## config.mk

```make
export PLATFORM = ihp-sg13g2
export DESIGN_NAME = fft_output
export DESIGN_NICKNAME = d
export VERILOG_FILES = /design/src/rtl/fft_output.sv
export SDC_FILE = /design/constraint.sdc
export NUM_CORES = 1
export LEC_CHECK = 0
export BUFFER_PORTS_ARGS = -buffer_cell sg13g2_buf_1
export CAP_MARGIN = 30
export CELL_PAD_IN_SITES_DETAIL_PLACEMENT = 2
export CELL_PAD_IN_SITES_GLOBAL_PLACEMENT = 2
export CORE_MARGIN = 22
export CORE_UTILIZATION = 38
export CTS_CLUSTER_DIAMETER = 150
export DETAILED_ROUTE_END_ITERATION = 8
export GPL_TIMING_DRIVEN = 0
export PLACE_DENSITY = 0.85
export SLEW_MARGIN = 0
export SYNTH_ARGS = -nofsm -noshare
export SYNTH_HDL_FRONTEND = slang
export SYNTH_SLANG_ARGS = --single-unit
```

## constraint.sdc

```tcl
create_clock -name clk -period 1.28 [get_ports clk]
set_input_delay 0.384 -clock clk [delete_from_list [all_inputs] [get_ports clk]]
set_output_delay 0.384 -clock clk [all_outputs]
set_load 0.005 [all_outputs]
```

## src/rtl/fft_output.sv

```systemverilog
// Reader end of the FFT result RAM: drains N points two words per cycle into a
// 2-deep output FIFO with valid/ready backpressure. Define FFT_OUT_BITREV_EN to
// read a bit-reversed RAM in natural order.
module fft_output #(
    parameter int N             = 32,
    parameter int word_size     = 16,
    parameter int address_width = $clog2(N)
) (
    input  logic                       clk,
    input  logic                       reset_n,
    input  logic                       en,
    input  logic                       start,
    output logic                       rd_en,
    output logic [address_width-1:0]   rd_addr1,
    output logic [address_width-1:0]   rd_addr2,
    input  logic [2*word_size-1:0]     rd_data1,
    input  logic [2*word_size-1:0]     rd_data2,
    output logic [2*word_size-1:0]     out1,
    output logic [2*word_size-1:0]     out2,
    output logic                       out_valid,
    input  logic                       out_ready,
    output logic                       busy,
    output logic                       done
);

    // state | meaning
    // IDLE  | waiting for start, FIFO empty
    // READ  | issuing pair reads k = 0..N/2-1 as FIFO space allows
    // DRAIN | all reads issued, emptying FIFO and in-flight read

    localparam int PAIRS = N / 2;
    localparam int KW    = address_width - 1;
    localparam int DW    = 2 * word_size;

    typedef enum logic [1:0] {
        IDLE  = 2'd0,
        READ  = 2'd1,
        DRAIN = 2'd2
    } state_t;

    state_t                   state_q;
    state_t                   state_d;
    logic [KW-1:0]            k_q;
    logic                     inflight_q;
    logic [1:0]               count_q;
    logic [DW-1:0]            tail1_q;
    logic [DW-1:0]            tail2_q;
    logic                     pop;
    logic                     push;
    logic                     last_issue;
    logic                     drain_exit;
    logic [2:0]               occupancy;
    logic [address_width-1:0] idx1;
    logic [address_width-1:0] idx2;

    assign out_valid  = (count_q != 2'd0);
    assign pop        = out_valid & out_ready & en;
    assign push       = inflight_q;
    // slots claimed after this cycle's pop; a new read only if one stays free
    assign occupancy  = {1'b0, count_q} + {2'b00, inflight_q} - {2'b00, pop};
    assign rd_en      = (state_q == READ) && en && (occupancy < 3'd2);
    assign last_issue = rd_en && (k_q == KW'(PAIRS - 1));
    assign drain_exit = (state_q == DRAIN) && en && (count_q == 2'd0) && !inflight_q;
    assign busy       = (state_q != IDLE);

    assign idx1 = {k_q, 1'b0};
    assign idx2 = {k_q, 1'b1};

`ifdef FFT_OUT_BITREV_EN
    function automatic logic [address_width-1:0] bit_reverse(input logic [address_width-1:0] v);
        logic [address_width-1:0] r;
        for (int i = 0; i < address_width; i++) begin
            r[i] = v[address_width-1-i];
        end
        return r;
    endfunction

    assign rd_addr1 = bit_reverse(idx1);
    assign rd_addr2 = bit_reverse(idx2);
`else
    assign rd_addr1 = idx1;
    assign rd_addr2 = idx2;
`endif

    always_comb begin
        state_d = state_q;
        unique case (state_q)
            IDLE:    if (start && en) state_d = READ;
            READ:    if (last_issue)  state_d = DRAIN;
            DRAIN:   if (drain_exit)  state_d = IDLE;
            default: state_d = IDLE;
        endcase
    end

    always_ff @(posedge clk or negedge reset_n) begin
        if (!reset_n) begin
            state_q    <= IDLE;
            k_q        <= '0;
            inflight_q <= 1'b0;
            count_q    <= 2'd0;
            out1       <= '0;
            out2       <= '0;
            tail1_q    <= '0;
            tail2_q    <= '0;
            done       <= 1'b0;
        end else begin
            state_q    <= state_d;
            done       <= drain_exit;
            // RAM latency cannot be stalled, so the landing is not gated by en
            inflight_q <= rd_en;

            if (last_issue) begin
                k_q <= '0;
            end else if (rd_en) begin
                k_q <= k_q + KW'(1);
            end

            // out1/out2 are the FIFO head; tail holds the second entry
            case ({push, pop})
                2'b10: begin
                    if (count_q == 2'd0) begin
                        out1 <= rd_data1;
                        out2 <= rd_data2;
                    end else begin
                        tail1_q <= rd_data1;
                        tail2_q <= rd_data2;
                    end
                    count_q <= count_q + 2'd1;
                end
                2'b01: begin
                    out1    <= tail1_q;
                    out2    <= tail2_q;
                    count_q <= count_q - 2'd1;
                end
                2'b11: begin
                    if (count_q == 2'd1) begin
                        out1 <= rd_data1;
                        out2 <= rd_data2;
                    end else begin
                        out1    <= tail1_q;
                        out2    <= tail2_q;
                        tail1_q <= rd_data1;
                        tail2_q <= rd_data2;
                    end
                end
                default: ;
            endcase
        end
    end

endmodule

```

==> impl_metrics.env, run 1 <==
export IMPL_antenna_left=0
export IMPL_place_area_um2=12210
export IMPL_critPathMaxFanout=4
export IMPL_status="finished with violations"
export IMPL_internal_power_mw=16.11
export IMPL_fin_area_um2=15030
export IMPL_syn_to_final_growth_pct=39.68
export IMPL_ys_ff_latch=138
export IMPL_die_h_um=212.3
export IMPL_min_period_ns=1.429
export IMPL_synth_cell_area_um2=10760
export IMPL_power_leakage_nw=933.3
export IMPL_power_frac_comb=0.293
export IMPL_drt_iter0_drc=208
export IMPL_hold_viol_final=0
export IMPL_cts_buffers=49
export IMPL_final_common_cell="buf_1"
export IMPL_final_cell_mix="buf_1 (186), dfrbpq_1 (137), inv_1 (77), a22oi_1 (65), mux2_1 (65)"
export IMPL_drv_cap=0
export IMPL_synth_top_area_cell="dfrbpq_1"
export IMPL_syn_avg_cell_area_um2=21.66
export IMPL_antenna_found_initial=0
export IMPL_grt_pass1_vias=5421
export IMPL_instances_no_fill=775
export IMPL_cp_common_cell="buf_2"
export IMPL_rsz0062_at_grt="yes"
export IMPL_cts_root_buf="buf_8"
export IMPL_fin_setup_tns_ns=-2.948
export IMPL_port_buffers=144
export IMPL_syn_nets=566
export IMPL_pin_count=147
export IMPL_drv_fanout=1
export IMPL_worst_slew_pin_slew_ns=0.2667
export IMPL_die_w_um=212.3
export IMPL_cts_sinks=138
export IMPL_totalWireLength_um=29860
export IMPL_vias=4769
export IMPL_synth_warning_count=1
export IMPL_setup_slack_ns=-0.1491
export IMPL_dp_slack_ns=-0.6751
export IMPL_power_switching_mw=5.062
export IMPL_worstSetupPathType="reg2out"
export IMPL_gp_congestion=0.5627
export IMPL_r2r_cells=11
export IMPL_min_path_type="in2reg"
export IMPL_grt_pass1_wl_um=43530
export IMPL_numPlacedInstances=697
export IMPL_cp_slowest_cell="dfrbpq_1"
export IMPL_setup_worst_path_end="out_valid"
export IMPL_start_util=0.3852
export IMPL_cp_end_kind="output pin"
export IMPL_cp_arrival_ns=1.05
export IMPL_synth_cell_types=29
export IMPL_seq_power_share=0.455
export IMPL_cts_buffer_depth=3
export IMPL_setup_viol=42
export IMPL_antenna_cells=0
export IMPL_drive_gt1_frac=0.1781
export IMPL_ir_drop_uv=29770
export IMPL_final_nets=836
export IMPL_hold_depth=3
export IMPL_drc=0
export IMPL_drt_vias_per_instance=6.154
export IMPL_cp_cell_sequence="buf_8 > buf_2 > buf_8 > nor2_2 > buf_2 > inv_2 > buf_2"
export IMPL_insertion_delay_ns=0.38
export IMPL_overflow=0
export IMPL_slew_headroom=0.8936
export IMPL_wl_per_cell_um=38.52
export IMPL_fin_skew_ns=0.01418
export IMPL_track_usage=0.08762
export IMPL_clkPwrFrac=0.252
export IMPL_row_count=44
export IMPL_startpoint_type="flip-flop"
export IMPL_p_total_mw=21.18
export IMPL_nWellTaps=0
export IMPL_firstDrtPassIters=4
export IMPL_seq_area_frac_synth=0.6283
export IMPL_slew_violations=0
export IMPL_violations="max-fanout violations, negative setup slack"
export IMPL_path_clk_slew_ns=0.03
export IMPL_r2r_end="out1[7]"
export IMPL_grt_start_max_net_pins=17
export IMPL_switching_share=0.2390
export IMPL_cts_tree="built"
export IMPL_dieArea_um2=45070
export IMPL_synthCells=497
export IMPL_fmax_mhz=699.7
export IMPL_dp_hpwl_um=21660
export IMPL_synth_area_top_cells="dfrbpq_1 (63%), mux2_1 (11%), a22oi_1 (6.6%)"
export IMPL_rr_startpoint="count_q[0]"
export IMPL_startpoint="count_q[0]"
export IMPL_synth_top_area_share=0.6283
export IMPL_ff2ff_setup_slack_ns=-0.12
export IMPL_worstPathRequired_ns=0.90
export IMPL_cpPeakStageDelay_ns=0.18
export IMPL_core_area_um2=27940
export IMPL_utilization=0.5381
export IMPL_hold_ws_ns=0.1963
export IMPL_fin_crit_sh=1.116
export IMPL_p_per_area_nw_per_um2=1409
export IMPL_h_tree_depth=5
## final cells by class
cell class,instances,area [um2]
fill,1618,12910
multi-input combinational,250,3079
clock buffer,49,1504
buffer,38,792.9
inverter,68,372.0
clock inverter,10,54.43
timing repair buffer,220,2455
tie,2,14.52
sequential,138,6762
## critical path: cells and delay by family (launching register included)
kind                   cells  cell delay [ns]
buffers and inverters      6             0.43
DFF                        1             0.18
and+or+nand+nor            1             0.06
## cells by family after synthesis
family	share of synthesized area
buffers and inverters	0.09038
xor gates and xnor gates	0.006745
and+or+nand+nor	0.03743
other	0.001349
DFF	0.6283
AOI/OAI and AO/OA	0.1262
muxes	0.1096
## what timing repair did
| action | in CTS | in global routing |
|---|---|---|
| setup buffers | 9 | 11 |
| endpoints found under the setup margin | 120 | 79 |
| pin swaps | 16 | 35 |
| resized for setup | 84 | 65 |
| hold buffers | 0 | 0 |
| cloned | 0 | 0 |
## per-layer routing
metal | GRT usage | wire [um] | up-vias
Metal1 | - | - | 2385
Metal2 | 0.2279 | 17180 | 2346
Metal3 | 0.1314 | 12360 | 38
Metal4 | 0.002669 | 312 | 0
Metal5 | 0 | 0 | -
## power by group through the flow
stage                     logic, mW  clock network (mW)  registers (mW)
after floorplan                2.85                   0            9.42
after global placement         4.29                   0            9.55
after detailed placement       4.75                   0            9.62
after CTS                      5.52                5.36            9.61
after global routing           6.72                5.61            9.81
final                          6.20                5.33            9.64
## cell usage after synthesis
master    number
a21o_1         1
a21oi_1       24
a21oi_2        1
a22oi_1       65
and2_1         1
and3_1         1
and4_1         1
buf_1          8
buf_16         4
buf_2         12
buf_4         11
buf_8          4
dfrbpq_1     138
inv_1         68
mux2_1        65
nand2_1        1
nand2_2        1
nand2b_1      22
nand3_1        2
nor2_1         4
nor2_2         1
nor2b_1        4
nor3_1         4
o21ai_1       45
or2_1          2
tiehi          1
tielo          1
xnor2_1        3
xor2_1         2
## sequential cells by signal (all words and copies together) (netlist names)
name / count
out1: 32
out2: 32
tail1_q: 32
tail2_q: 32
k_q: 4
count_q: 2
state_q: 2
done: 1
inflight_q: 1
## worst min-delay path by stage
stage	to	slack [ns]	startpoint
floorplan	state_q[0]	0.27	state_q[1]
global placement	out1[16]	0.28	out1[16]
detailed placement	out2[26]	0.29	out2[26]
CTS	out1[8]	0.17	rd_data1[8]
global route	out1[21]	0.18	rd_data1[21]
finish	out1[8]	0.20	rd_data1[8]
No activity file was read; power rests on OpenSTA's default activity.
==> run 2, diff against run 1 <==
==> constraint.sdc (replaced) <==
create_clock -name clk -period 1.28 [get_ports clk]
set_input_delay 0.384 -clock clk [delete_from_list [all_inputs] [get_ports clk]]
set_output_delay 0.384 -clock clk [all_outputs]
set_load 0.01 [all_outputs]
==> run 2 against run 1 <==
Effect of this change: the run still ends with max-fanout violations, negative setup slack unresolved; critical path depth decreased by 2; clock skew decreased by 0.0015 ns; via count decreased by 0.61%; utilization decreased by 0.48 points; total power decreased by 0.71%; worst setup slack got worse by 0.031 ns; hold slack got worse by 0.0015 ns.
==> impl_metrics.env, run 2 (synthesis gave the netlist of run 1 again) <==
export IMPL_status="finished with violations"
export IMPL_violations="max-fanout violations, negative setup slack"
export IMPL_start_util=0.3852
export IMPL_cpPeakStageDelay_ns=0.18
export IMPL_r2r_cells=13
export IMPL_cp_slowest_cell="dfrbpq_1"
export IMPL_startpoint_type="flip-flop"
export IMPL_final_common_cell="buf_1"
export IMPL_drive_gt1_frac=0.1851
export IMPL_setup_slack_ns=-0.1802
export IMPL_power_leakage_nw=937.7
export IMPL_cp_arrival_ns=1.08
export IMPL_drt_iter0_drc=155
export IMPL_vias=4740
export IMPL_crit_family="compound AO/OA/AOI/OAI gates"
export IMPL_internal_power_mw=15.85
export IMPL_drt_vias_per_instance=6.093
export IMPL_power_frac_comb=0.289
export IMPL_worst_slew_pin_slew_ns=0.2493
export IMPL_dp_hpwl_um=21660
export IMPL_numPlacedInstances=697
export IMPL_hold_depth=3
export IMPL_clkPwrFrac=0.253
export IMPL_p_per_area_nw_per_um2=1411
export IMPL_track_usage=0.08762
export IMPL_min_period_ns=1.460
export IMPL_drv_cap=0
export IMPL_dp_slack_ns=-0.6751
export IMPL_power_switching_mw=5.171
export IMPL_hold_viol_final=0
export IMPL_path_buf_inv=2
export IMPL_cp_cell_sequence="buf_8 > o21ai_1 > a22oi_1 > nor2_2 > buf_2"
export IMPL_firstDrtPassIters=4
export IMPL_drv_fanout=1
export IMPL_r2r_end="out2[6]"
export IMPL_grt_pass1_wl_um=43590
export IMPL_slew_headroom=0.9006
export IMPL_hold_end="out1[8]"
export IMPL_worstSetupPathType="reg2out"
export IMPL_setup_viol=59
export IMPL_insertion_delay_ns=0.38
export IMPL_antenna_left=0
export IMPL_grt_pass1_vias=5416
export IMPL_grt_start_max_net_pins=17
export IMPL_totalWireLength_um=29520
export IMPL_nWellTaps=0
export IMPL_die_h_um=212.3
export IMPL_hold_start="rd_data1[8]"
export IMPL_fillCellCount=1615
export IMPL_ff2ff_setup_slack_ns=-0.13
export IMPL_gp_congestion=0.5627
export IMPL_wl_per_cell_um=37.94
export IMPL_h_tree_depth=5
export IMPL_cts_buffer_depth=3
export IMPL_path_clk_slew_ns=0.03
export IMPL_multi_input_area_um2=3075
export IMPL_fin_crit_sh=1.141
export IMPL_dieArea_um2=45070
export IMPL_cts_sinks=138
export IMPL_rsz0062_at_grt="yes"
export IMPL_syn_to_final_growth_pct=38.44
export IMPL_overflow=0
export IMPL_port_buffers=144
export IMPL_cts_root_buf="buf_8"
export IMPL_drc=0
export IMPL_pin_count=147
export IMPL_fin_skew_ns=0.01265
export IMPL_fin_setup_tns_ns=-4.230
export IMPL_rr_startpoint="count_q[0]"
export IMPL_ctsHoldBuffers=0
export IMPL_fmax_mhz=684.9
export IMPL_min_path_type="in2reg"
export IMPL_cts_tree="built"
export IMPL_die_w_um=212.3
export IMPL_p_total_mw=21.03
export IMPL_seq_power_share=0.458
export IMPL_instances_no_fill=778
export IMPL_core_area_um2=27940
export IMPL_cts_buffers=49
export IMPL_regArea_um2=6764
export IMPL_slew_violations=0
export IMPL_ir_drop_uv=26730
export IMPL_critPathMaxFanout=4
export IMPL_final_cell_mix="buf_1 (185), dfrbpq_1 (136), inv_1 (76), buf_8 (71), a22oi_1 (65)"
export IMPL_row_count=44
export IMPL_cp_end_kind="output pin"
export IMPL_final_nets=839
export IMPL_antenna_cells=0
export IMPL_worstPathRequired_ns=0.90
export IMPL_antenna_found_initial=0
export IMPL_switching_share=0.2459
[run 2: changes by cell type in the layout (fill, tap and decap cells not counted), sizes merged]
cell / before / now
buf: 307 / 310
[run 2: through the flow]
stage / util / hold slack [ns] / instance area (um2)
floorplan: - / 0.2699 / 10760
global placement: 0.4226 / 0.2833 / 11810
detailed placement: 0.4371 / 0.2886 / 12210
CTS: 0.5209 / 0.1667 / 14560
global route: 0.5332 / 0.1843 / 14900
finish: 0.5332 / 0.1948 / 14900
[run 2: layer usage]
layer	track usage	wire length, um
Metal2	0.2303	16800
Metal4	0	114
Metal5	0	0
Metal3	0.1316	12610
[run 2: repair_timing]
item                       in CTS  in global routing
hold endpoints to repair        0                  0
setup endpoints to repair     120                 88
resized for setup             103                 32
setup buffers                  17                  8
pin swaps                      14                 20
[run 2: how the worst max path moves through the flow]
stage                     from  endpoint  slack [ns]  depth (start not counted)
global route        inflight_q     rd_en       -0.27                          5
global placement       reset_n  out1[22]       -2.49                          1
finish              inflight_q     rd_en       -0.18                          5
CTS                 inflight_q     rd_en       -0.17                          5
floorplan            out_ready  out1[10]        0.11                          7
detailed placement          en   out2[6]       -0.68                          9
[run 2: worst min-delay path: stages]
cell	delay, ns
buf_1	0.06
inv_1	0.03
o21ai_1	0.05
[run 2: power groups by stage]
stage | Clock [mW] | Sequential, mW | Combinational [mW]
finish | 5.32 | 9.63 | 6.07
global route | 5.60 | 9.80 | 6.61
CTS | 5.36 | 9.61 | 5.82
detailed placement | 0 | 9.62 | 4.96
global placement | 0 | 9.55 | 4.50
floorplan | 0 | 9.61 | 2.86
[run 2: final cells by class]
| class | instances | area share |
|---|---|---|
| Sequential cell | 138 | 0.4540 |
| Multi-Input combinational cell | 250 | 0.2064 |
| Timing Repair Buffer | 225 | 0.1621 |
| Clock buffer | 49 | 0.1009 |
| Buffer | 36 | 0.04664 |
| Inverter | 68 | 0.02533 |
| Clock inverter | 10 | 0.003653 |
| Tie cell | 2 | 0.0009742 |
==> run 3, diff against run 2 <==
--- a/config.mk
+++ b/config.mk
@@ -15,6 +15,7 @@
 export DETAILED_ROUTE_END_ITERATION = 8
 export GPL_TIMING_DRIVEN = 0
 export PLACE_DENSITY = 0.85
+export SKIP_LAST_GASP = 1
 export SLEW_MARGIN = 0
 export SYNTH_ARGS = -nofsm -noshare
 export SYNTH_HDL_FRONTEND = slang
==> run 3 against run 2 <==
Effect of this change: the run still ends with max-fanout violations, negative setup slack unresolved; clock skew up 0.00090 ns; count of clock-buffer cells in the layout did not move; non-clock buffer count down 1; maximum frequency barely moved; global-route usage is essentially flat; first-iteration DRC count grew 21%; total power shrank 0.50%; final cell count down 0.13%; hold slack about the same.
==> impl_metrics.env, run 3 (synthesis gave the netlist of run 1 again) <==
export IMPL_status="finished with violations"
export IMPL_violations="max-fanout violations, negative setup slack"
export IMPL_instances_no_fill=777
export IMPL_drc=0
export IMPL_ctsHoldBuffers=0
export IMPL_path_buf_inv=2
export IMPL_crit_family="compound AO/OA/AOI/OAI gates"
export IMPL_worstSetupPathType="reg2out"
export IMPL_critPathMaxFanout=4
export IMPL_hold_start="rd_data1[8]"
export IMPL_slew_headroom=0.8997
export IMPL_syn_to_final_growth_pct=37.20
export IMPL_final_common_cell="buf_1"
export IMPL_rsz0062_at_grt="yes"
export IMPL_pin_count=147
export IMPL_fin_crit_sh=1.141
export IMPL_ir_drop_uv=17110
export IMPL_cpPeakStageDelay_ns=0.18
export IMPL_start_util=0.3852
export IMPL_cp_arrival_ns=1.08
export IMPL_drt_metal2_wl_um=16570
export IMPL_wl_per_cell_um=37.93
export IMPL_antenna_cells=0
export IMPL_final_cell_mix="buf_1 (185), dfrbpq_1 (136), inv_1 (76), buf_8 (70), a22oi_1 (65)"
export IMPL_setup_slack_ns=-0.1808
export IMPL_wl_metal4_um=339
export IMPL_port_buffers=144
export IMPL_utilization=0.5285
export IMPL_gp_congestion=0.5627
export IMPL_hold_viol_final=0
export IMPL_firstDrtPassIters=4
export IMPL_die_w_um=212.3
export IMPL_worstPathRequired_ns=0.90
export IMPL_min_period_ns=1.461
export IMPL_path_clk_slew_ns=0.03
export IMPL_drt_iter0_drc=188
export IMPL_track_usage=0.08779
export IMPL_antenna_left=0
export IMPL_grt_start_max_net_pins=17
export IMPL_min_path_type="in2reg"
export IMPL_numPlacedInstances=697
export IMPL_grt_pass1_vias=5430
export IMPL_cp_slowest_cell="dfrbpq_1"
export IMPL_setup_viol=53
export IMPL_overflow=0
export IMPL_antenna_found_initial=0
export IMPL_cp_cell_sequence="buf_8 > o21ai_1 > a22oi_1 > nor2_2 > buf_2"
export IMPL_drv_fanout=1
export IMPL_p_per_area_nw_per_um2=1417
export IMPL_final_nets=838
export IMPL_startpoint_type="flip-flop"
export IMPL_cts_tree="built"
export IMPL_dp_slack_ns=-0.6751
export IMPL_wl_metal3_um=12570
export IMPL_p_total_mw=20.92
export IMPL_cts_buffer_depth=3
export IMPL_fmax_mhz=684.6
export IMPL_drt_vias_per_instance=6.103
export IMPL_cp_end_kind="output pin"
export IMPL_cts_sinks=138
export IMPL_drive_gt1_frac=0.1789
export IMPL_rr_startpoint="count_q[0]"
export IMPL_h_tree_depth=5
export IMPL_grt_pass1_wl_um=43600
export IMPL_row_count=44
export IMPL_worst_slew_pin_slew_ns=0.2515
export IMPL_dp_hpwl_um=21660
export IMPL_dieArea_um2=45070
export IMPL_cts_buffers=49
export IMPL_fin_skew_ns=0.01356
export IMPL_die_h_um=212.3
export IMPL_slew_violations=0
export IMPL_totalWireLength_um=29470
export IMPL_core_area_um2=27940
export IMPL_cts_root_buf="buf_8"
export IMPL_power_leakage_nw=941.1
export IMPL_startpoint="inflight_q"
export IMPL_drv_cap=0
export IMPL_vias=4742
export IMPL_nWellTaps=0
export IMPL_insertion_delay_ns=0.38
[run 3: what timing repair did]
| action | in CTS | in global routing |
|---|---|---|
| pin swaps | 11 | 22 |
| resized for setup | 85 | 46 |
| setup endpoints to repair | 120 | 88 |
| setup buffers | 17 | 9 |
[run 3: where the power goes]
part / internal [mW] / switching (mW)
combinational: 3.23 / 2.74
sequential: 8.83 / 0.800
clock: 3.72 / 1.59
[run 3: path summary, 6_finish.rpt]
path / to / slack, ns / cells after the start
max: rd_en / -0.18 / 5
min: out1[8] / 0.19 / 3
max reg2reg: out1[17] / -0.11 / 10
min reg2reg: out1[4] / 0.30 / 2
max in group asynchronous: out2[29] / 0.13 / 5
min in group asynchronous: tail2_q[14] / 0.52 / 3
[run 3: area by class of cell]
| type | instances | area (um2) |
|---|---|---|
| multi-input cells | 250 | 3054 |
| plain buffers | 35 | 640.5 |
| repair buffers | 225 | 2359 |
| clock buffers | 49 | 1504 |
| tie cells | 2 | 14.52 |
| fillers | 1629 | 13170 |
| flip-flops and latches | 138 | 6764 |
| inverters | 68 | 377.4 |
| clock inverters | 10 | 54.43 |
[run 3: worst min-delay path: stages]
cell	delay [ns]
buf_1	0.06
inv_1	0.03
o21ai_1	0.05
[run 3: stage by stage]
| stage | setup TNS (ns) | hold WS [ns] | area, um2 |
|---|---|---|---|
| floorplan | 0 | 0.2699 | 10760 |
| global placement | -348.19 | 0.2833 | 11810 |
| detailed placement | -77.89 | 0.2886 | 12210 |
| CTS | -2.708 | 0.1666 | 14370 |
| global route | -7.663 | 0.1808 | 14770 |
| finish | -3.384 | 0.1950 | 14770 |
[run 3: routing by layer]
metal	part of all wire	GRT usage
Metal5	0	0
Metal4	0.012	0.0003955
Metal3	0.43	0.1311
Metal2	0.56	0.2313
